File: config.mk
export PLATFORM = ihp-sg13g2
export DESIGN_NAME = raycast_raygen
export DESIGN_NICKNAME = d
export VERILOG_FILES = /design/src/rtl/raycast_raygen.sv
export SDC_FILE = /design/constraint.sdc
export NUM_CORES = 2
export LEC_CHECK = 0
export BUFFER_PORTS_ARGS = -buffer_cell sg13g2_buf_2
export CORE_UTILIZATION = 30
export DETAILED_ROUTE_END_ITERATION = 10
export HOLD_SLACK_MARGIN = 0.12
export PLACE_DENSITY_LB_ADDON = 0.3
export SETUP_SLACK_MARGIN = 0.5
export SLEW_MARGIN = 40
export SYNTH_ARGS = -nofsm -noshare
export SYNTH_HDL_FRONTEND = slang
export SYNTH_SLANG_ARGS = --single-unit
File: constraint.sdc
create_clock -name clk -period 8.9 [get_ports clk]
set_input_delay 0.445 -clock clk [delete_from_list [all_inputs] [get_ports clk]]
set_output_delay 0.445 -clock clk [all_outputs]
set_load 0.01 [all_outputs]
File: src/rtl/raycast_raygen.sv
// raycast_raygen: orthographic ray buffer generator writing 7-word records over a WB burst master
// Define RAYC_RAYGEN_CULL_EN to flag records whose slab interval is empty or behind the camera.
module raycast_raygen #(
  parameter int DW  = 32,
  parameter int XYW = 11
) (
  input  logic            clk,
  input  logic            rst_n,
  input  logic            start_i,
  input  logic [31:0]     buf_adr_i,
  input  logic [XYW-1:0]  width_i,
  input  logic [XYW-1:0]  height_i,
  input  logic [2:0]      dir_mask_i,
  input  logic [6*DW-1:0] t_base_i,
  input  logic [6*DW-1:0] t_du_i,
  input  logic [6*DW-1:0] t_dv_i,
  output logic [31:0]     m_wb_adr_o,
  output logic [31:0]     m_wb_dat_o,
  output logic [3:0]      m_wb_sel_o,
  output logic            m_wb_we_o,
  output logic            m_wb_cyc_o,
  output logic            m_wb_stb_o,
  input  logic            m_wb_ack_i,
  output logic [2:0]      m_wb_cti_o,
  output logic [1:0]      m_wb_bte_o,
  output logic            busy_o,
  output logic [31:0]     ray_count_o,
  output logic            finished_o
);
  typedef enum logic [2:0] {IDLE, SETUP, WRITE, NEXT, FINISH} state_t;
  state_t state, state_nx;
  logic [XYW-1:0] w, h, u, v;
  logic [2:0] mask, widx;
  logic [6*DW-1:0] cur, row, du, dv, cur_du, row_dv;
  logic cull;
  for (genvar i = 0; i < 6; i++) begin : g_lane
    assign cur_du[i*DW +: DW] = cur[i*DW +: DW] + du[i*DW +: DW];
    assign row_dv[i*DW +: DW] = row[i*DW +: DW] + dv[i*DW +: DW];
  end
`ifdef RAYC_RAYGEN_CULL_EN
  logic signed [DW-1:0] l [6];
  logic signed [DW-1:0] e01, t_entry, x01, t_exit;
  for (genvar i = 0; i < 6; i++) begin : g_sl
    assign l[i] = cur[i*DW +: DW];
  end
  assign e01     = l[0] > l[1] ? l[0] : l[1];
  assign t_entry = e01 > l[2] ? e01 : l[2];
  assign x01     = l[3] < l[4] ? l[3] : l[4];
  assign t_exit  = x01 < l[5] ? x01 : l[5];
  assign cull    = (t_entry >= t_exit) || (t_exit < 0);
`else
  assign cull = 1'b0;
`endif
  always_comb begin
    state_nx = state;
    unique case (state)
      IDLE:    state_nx = !start_i ? IDLE : (width_i == '0 || height_i == '0) ? FINISH : SETUP;
      SETUP:   state_nx = WRITE;
      WRITE:   state_nx = (m_wb_ack_i && widx == 3'd6) ? NEXT : WRITE;
      NEXT:    state_nx = (u < w - 1'b1 || v < h - 1'b1) ? SETUP : FINISH;
      FINISH:  state_nx = IDLE;
      default: state_nx = IDLE;
    endcase
  end
  always_ff @(posedge clk or negedge rst_n) begin
    if (!rst_n) begin
      state       <= IDLE;
      m_wb_cyc_o  <= 1'b0;
      m_wb_stb_o  <= 1'b0;
      m_wb_we_o   <= 1'b0;
      m_wb_cti_o  <= 3'b000;
      m_wb_adr_o  <= '0;
      m_wb_dat_o  <= '0;
      m_wb_sel_o  <= 4'hF;
      m_wb_bte_o  <= 2'b00;
      busy_o      <= 1'b0;
      finished_o  <= 1'b0;
      ray_count_o <= '0;
      w           <= '0;
      h           <= '0;
      u           <= '0;
      v           <= '0;
      mask        <= '0;
      widx        <= '0;
      cur         <= '0;
      row         <= '0;
      du          <= '0;
      dv          <= '0;
    end else begin
      state      <= state_nx;
      busy_o     <= state_nx != IDLE;
      finished_o <= state == FINISH;
      unique case (state)
        IDLE: if (start_i) begin
          m_wb_adr_o  <= buf_adr_i;
          w           <= width_i;
          h           <= height_i;
          mask        <= dir_mask_i;
          cur         <= t_base_i;
          row         <= t_base_i;
          du          <= t_du_i;
          dv          <= t_dv_i;
          u           <= '0;
          v           <= '0;
          ray_count_o <= 32'(width_i) * 32'(height_i);
        end
        SETUP: begin
          m_wb_dat_o <= {cull, 28'b0, mask};
          widx       <= '0;
          m_wb_cyc_o <= 1'b1;
          m_wb_stb_o <= 1'b1;
          m_wb_we_o  <= 1'b1;
          m_wb_cti_o <= 3'b010;
        end
        WRITE: if (m_wb_ack_i) begin
          m_wb_adr_o <= m_wb_adr_o + 32'd4;
          widx       <= widx + 3'd1;
          if (widx == 3'd6) begin
            m_wb_cyc_o <= 1'b0;
            m_wb_stb_o <= 1'b0;
            m_wb_we_o  <= 1'b0;
            m_wb_cti_o <= 3'b000;
          end else begin
            m_wb_dat_o <= cur[widx*DW +: DW];
            m_wb_cti_o <= widx == 3'd5 ? 3'b111 : 3'b010;
          end
        end
        NEXT: if (u < w - 1'b1) begin
          u   <= u + 1'b1;
          cur <= cur_du;
        end else if (v < h - 1'b1) begin
          u   <= '0;
          v   <= v + 1'b1;
          row <= row_dv;
          cur <= row_dv;
        end
        default: ;
      endcase
    end
  end
endmodule
-- Yosys cells after proc, flatten, opt, wreduce, memory -nomap -nowiden
Index checks and enable logic that the tools add are counted.
- flip-flop bits (word level): 913
- bits of input ports: 637
- output and inout bits: 110
- logic and storage cells: 103
- $add $sub $neg: 18
- multiply operators: 1
- $lt $le $gt $ge: 2
- eq/ne operators: 13
- shift operators: 1
- muxes and demuxes: 33
- reduce and logical (&&, ||, !) cells: 17
- operators by type and width (operator ; count):
    192-bit two-way mux ; 4
    192-bit case mux with 2 select lines ; 2
    32-bit adder ; 12
    192-bit by 9-bit variable part select with 32-bit output ; 1
    32-bit two-way mux ; 4
    32-bit case mux with 2 select lines ; 2
    11-bit two-way mux ; 5
    11-bit case mux with 2 select lines ; 2
    32-bit by 3-bit adder with 32-bit output (second input constant) ; 1
    11-bit by 1-bit adder with 11-bit output (second input constant) ; 2
    11-bit zero test ; 2
    11-bit < comparator ; 2
    11-bit by 11-bit multiplier with 22-bit output ; 1
    11-bit by 1-bit subtractor with 11-bit output (second input constant) ; 2
    3-bit two-way mux ; 7
    2-bit inequality test (second input constant) ; 6
    3-bit case mux with 2 select lines ; 2
    3-bit case mux with 4 select lines ; 1
    3-bit AND reduction ; 4
    3-bit == test (second input constant) ; 3
    3-bit by 2-bit == test with 1-bit output (second input constant) ; 2
    2-bit nonzero test ; 3
    2-bit AND reduction ; 2
    4-bit AND reduction ; 1
    9 further kinds ; 12

-- Depth between registers and ports, before layout
- word-level depth: 6
- depth in mapped cells: 33
- depth with buffers taken out: 23

-- Least setup slack after synthesis
Ideal clock, no wire load.
- path type: input port to flip-flop
- start point: input height_i[2]
- end point: register ray_count_o[19]
- library setup time: 0.126 ns
- data arrival time: 3.558 ns
- required time: 8.774 ns
- setup slack: 5.215 ns
- cell stages on the path: 32
- buffers on the path: 9
- cell sequence: buf_8 buf_16 a22oi_1 o21ai_1 xor2_1 xnor2_1 buf_2 a21o_1 nand4_1 and3_1 buf_4 or2_1 buf_2 or3_1 buf_2 and2_1 buf_4 xnor2_1 nor4_2 a22oi_1 buf_4 o21ai_1 a22oi_1 o21ai_1 buf_4 a21o_1 a22oi_1 o21ai_1 nand2_2 a21oi_2 xnor2_1 o21ai_1
- cells in the longest elaborated chain, start to end: 1
- RTL lines (element ; RTL line ; RTL):
    start, declared ; 12 ; input logic [XYW-1:0] height_i,
    11-bit by 11-bit multiplier with 22-bit output ; 105 ; ray_count_o <= 32'(width_i) * 32'(height_i);
    end signal, assigned ; 105 ;
    end, declared ; 27 ; output logic [31:0] ray_count_o,
Every way passes these cells.
A chain may end at the register's enable or synchronous reset.

-- Worst setup path in the final report
- start point: register w[1]
- end point: register row[146]
- cells in the longest elaborated chain, start to end: 4
- RTL lines (element ; RTL line ; RTL):
    start, declared ; 32 ; logic [XYW-1:0] w, h, u, v;
    start signal, assigned ; 96 ; w <= width_i;
    11-bit by 1-bit subtractor with 11-bit output ; 128 ; NEXT: if (u < w - 1'b1) begin
    11-bit < comparator ; 128 ;
    2-bit inequality test (no source line) ; - ;
    4-bit AND reduction (no source line) ; - ;
    end signal, assigned ; 100 ; row <= t_base_i;
    end signal, assigned ; 134 ; row <= row_dv;
    end, declared ; 34 ; logic [6*DW-1:0] cur, row, du, dv, cur_du, row_dv;
Every way passes these cells.

==> run summary <==
Max Freq -> 223 MHz
H-tree depth -> 5
Most frequent cells after synthesis -> 1174 x o21ai_1, 1149 x buf_1, 912 x dfrbpq_1, 777 x nand2_1, 620 x nor2_1
Post-DRT Antenna Nets -> 0
GRT Util Overall -> 10.2%
Status -> finished with violations
Clock group share of total power -> 16.2%
Final period util -> 50.4%
Final wirelength -> 375000 µm
Reg power frac -> 38.4%
Post-detail-place hpwl -> 309000 µm
Residual DRC count -> 0
Cell Pwr Density -> 197 nW/µm²
Die Area -> 457000 µm²
Syn_area_per_cell -> 14.0 µm²
Clock root buffer -> buf_16
Die width -> 676 µm
Placed Area -> 124000 µm²
# clock sinks -> 912
Register bit total from synthesis -> 912
Clk buf depth -> 4
Sequential cell area -> 44700 µm²
Final number of setup-violating endpoints -> 0
Area Growth Syn to Fin -> 12.9%
Share of layout cells above drive strength 1 -> 9.97%
Drt wl/cell -> 39.6 µm
Fillers -> 26300
DRT Metal2 WL -> 180000 µm
Net Sw Power -> 10.7 mW
Logic gate share of total power -> 45.4%
Int Power -> 16.6 mW
Top-count cell post-synth -> o21ai_1
Leakage -> 17800 nW
CTS tree -> built
Pins Over Slew Limit -> 0
Total grt overflow -> 0
Final hold violation count -> 0
Minimum clock period -> 4480 ps
Crit path required time -> 9210 ps
Initial DRC count -> 4655
Sw Ratio -> 39.3%
CP max FO -> 8
Fin area -> 139000 µm²
Tightest Pin Transition -> 935 ps
CP startpoint kind -> register
Worst-case clock skew -> 25.2 ps
Vias in the first global route -> 62400
Area of the multi-input gates -> 65700 µm²
Synth area leader -> dfrbpq_1
Synth top area cells -> dfrbpq_1 36%, o21ai_1 8.6%, xnor2_1 6.8%
Metal3 wire length -> 174000 µm
Peak supply drop -> 0.00594 V
IO Pins -> 747
Cell variety after synth -> 41
Port bufs -> 730
Antenna violations before repair -> 32
WP data arrival -> 4790 ps
Worst skew pair latency -> 450 ps
Unrepaired setup endpoints after global routing -> no
Die Ht -> 676 µm
Sequential area share after synthesis -> 36.2%
Setup TNS -> 0 ps
Reg clk slew, reported paths -> 30 ps
Core Box Area -> 409000 µm²
CP Class -> register to register
Routed vias -> 63900
Post-Syn Area -> 123000 µm²
Final net count -> 10100
Post-CTS setup buffer count -> 0
First-pass iteration count of the detailed router -> 6
First-pass GRT wire length -> 522000 µm
Routed vias/inst -> 6.74
Initial Utilization -> 30.1%
Synthesized instance count -> 8815
Pins over their fanout limit -> 2
Placer Congestion -> 0.533
Failing checks -> fanout limit
Primary FF master, synth -> dfrbpq_1
Site Rows -> 169
Tapcells -> 0
Largest net degree at the start of global routing -> 17
Worst hold path class -> input port to register
Routed length on Metal4 -> 20100 µm
Yosys warnings -> 1
Crit path capture type -> register
Maxcap violations -> 0
Post-synth top area share -> 36.2%
Num CTS Buffers -> 164
Rel. slew slack -> 62.7%
==> repair_timing <==
| item | CTS | global route |
|---|---|---|
| resized for setup | 0 | 0 |
| setup endpoints to repair | 0 | 0 |
| hold endpoints to repair | 472 | 6 |
| hold buffers | 441 | 6 |
==> through the flow <==
| step | power, mW | setup slack, ps | hold slack (ps) | cells | util (%) |
|---|---|---|---|---|---|
| CTS | 27.2 | 4580 | 120 | 9471 | 34.0 |
| detailed placement | 22.6 | 4220 | 277 | 8850 | 30.2 |
| finish | 27.3 | 4420 | 228 | 9481 | 34.0 |
| floorplan | 19.6 | 5220 | 271 | 8829 | - |
| global route | 29.0 | 4080 | 121 | 9478 | 34.0 |
| global placement | 22.4 | 4330 | 276 | 8850 | 30.2 |
==> layout by cell type (no fill, tap or decap), types with 12 or more instances in the layout <==
cell / synthesis / routed
a21o_1: 183 / 183
a21oi_1: 571 / 571
a221oi_1: 120 / 120
a22oi_1: 260 / 260
and2_1: 247 / 247
and3_1: 40 / 40
buf_1: 1149 / 686
buf_16: 4 / 178
buf_2: 185 / 730
dfrbpq_1: 912 / 912
dlygate4sd3_1: 0 / 447
inv_1: 291 / 292
mux2_1: 400 / 400
mux4_1: 32 / 32
nand2_1: 777 / 777
nand2b_1: 104 / 104
nand3_1: 210 / 210
nand3b_1: 53 / 53
nand4_1: 78 / 78
nor2_1: 620 / 620
nor2b_1: 59 / 59
nor3_1: 190 / 190
nor4_1: 25 / 24
o21ai_1: 1174 / 1174
or2_1: 150 / 150
or3_1: 28 / 28
tielo: 1 / 12
xnor2_1: 579 / 579
xor2_1: 264 / 264
==> sequential cells by signal, indices dropped and copies added, names as in the netlist, 11 cells and up <==
name and cells:
v 11, m_wb_adr_o 32, h 11, m_wb_dat_o 32, cur 192, w 11, u 11, ray_count_o 22
du 192, row 192, dv 192
==> layer usage <==
layer / vias up / GRT usage [%] / share of wire (%)
Metal5: - / 0 / 0.13
Metal4: 64 / 0.633 / 5.4
Metal3: 2216 / 17.1 / 46
Metal2: 30300 / 23.4 / 48
Metal1: 31400 / - / -
==> worst paths after layout <==
check | start | to | slack, ps | cells after the start
max in group asynchronous | rst_n | ray_count_o[13]$_DFFE_PN0P_ | 5880 | 10
min in group asynchronous | rst_n | dv[143]$_DFFE_PN0P_ | 630 | 2
min reg2reg | ray_count_o[19]$_DFFE_PN0P_ | ray_count_o[19]$_DFFE_PN0P_ | 280 | 2
max | w[1]$_DFFE_PN0P_ | row[146]$_DFFE_PN0P_ | 4420 | 24
max reg2reg | w[1]$_DFFE_PN0P_ | row[146]$_DFFE_PN0P_ | 4420 | 24
min | t_dv_i[57] | dv[57]$_DFFE_PN0P_ | 230 | 2
==> critical path, cell delays in order (launching register included) <==
cell and delay (ps):
dfrbpq_1 220, nor3_2 160, nor2b_1 230, nand2b_1 160
nor3_1 190, a221oi_1 160, and2_1 130, o21ai_1 90
a21o_1 120, a221oi_1 100, o21ai_1 120, nand3_1 120
and3_1 220, nor2_1 380, a21oi_1 120, nand2_1 150
buf_1 240, buf_1 260, buf_1 240, buf_1 220
buf_1 210, buf_1 200, buf_1 190, o21ai_1 100
o21ai_1 60
==> logic make-up (layout without fill, tap and decap cells) <==
group / after synthesis / in the layout / synth area share (%)
buffers and inverters: 1686 / 2334 / 10.4
muxes: 432 / 432 / 6.88
and+or+nand+nor: 2623 / 2623 / 18.0
DFF: 912 / 912 / 36.2
AOI/OAI and AO/OA: 2317 / 2317 / 18.5
xor gates and xnor gates: 843 / 843 / 9.93
other: 2 / 20 / 0.0118
==> power by group through the flow <==
stage	clock, mW	combinational [mW]	sequential, mW
floorplan	0	10.9	8.68
global placement	0	11.9	10.5
detailed placement	0	12.1	10.5
CTS	4.43	12.3	10.5
global route	4.59	13.6	10.7
finish	4.43	12.4	10.5
==> layout make-up <==
class / count / area share [%]
Sequential cell: 912 / 32.1
Clock buffer: 178 / 5.80
Inverter: 291 / 1.14
Antenna cell: 4 / 0.0157
Timing Repair Buffer: 1863 / 13.6
Multi-Input combinational cell: 6215 / 47.2
Tie cell: 16 / 0.0835
Clock inverter: 2 / 0.00913
(Power assumes the default switching activity.)
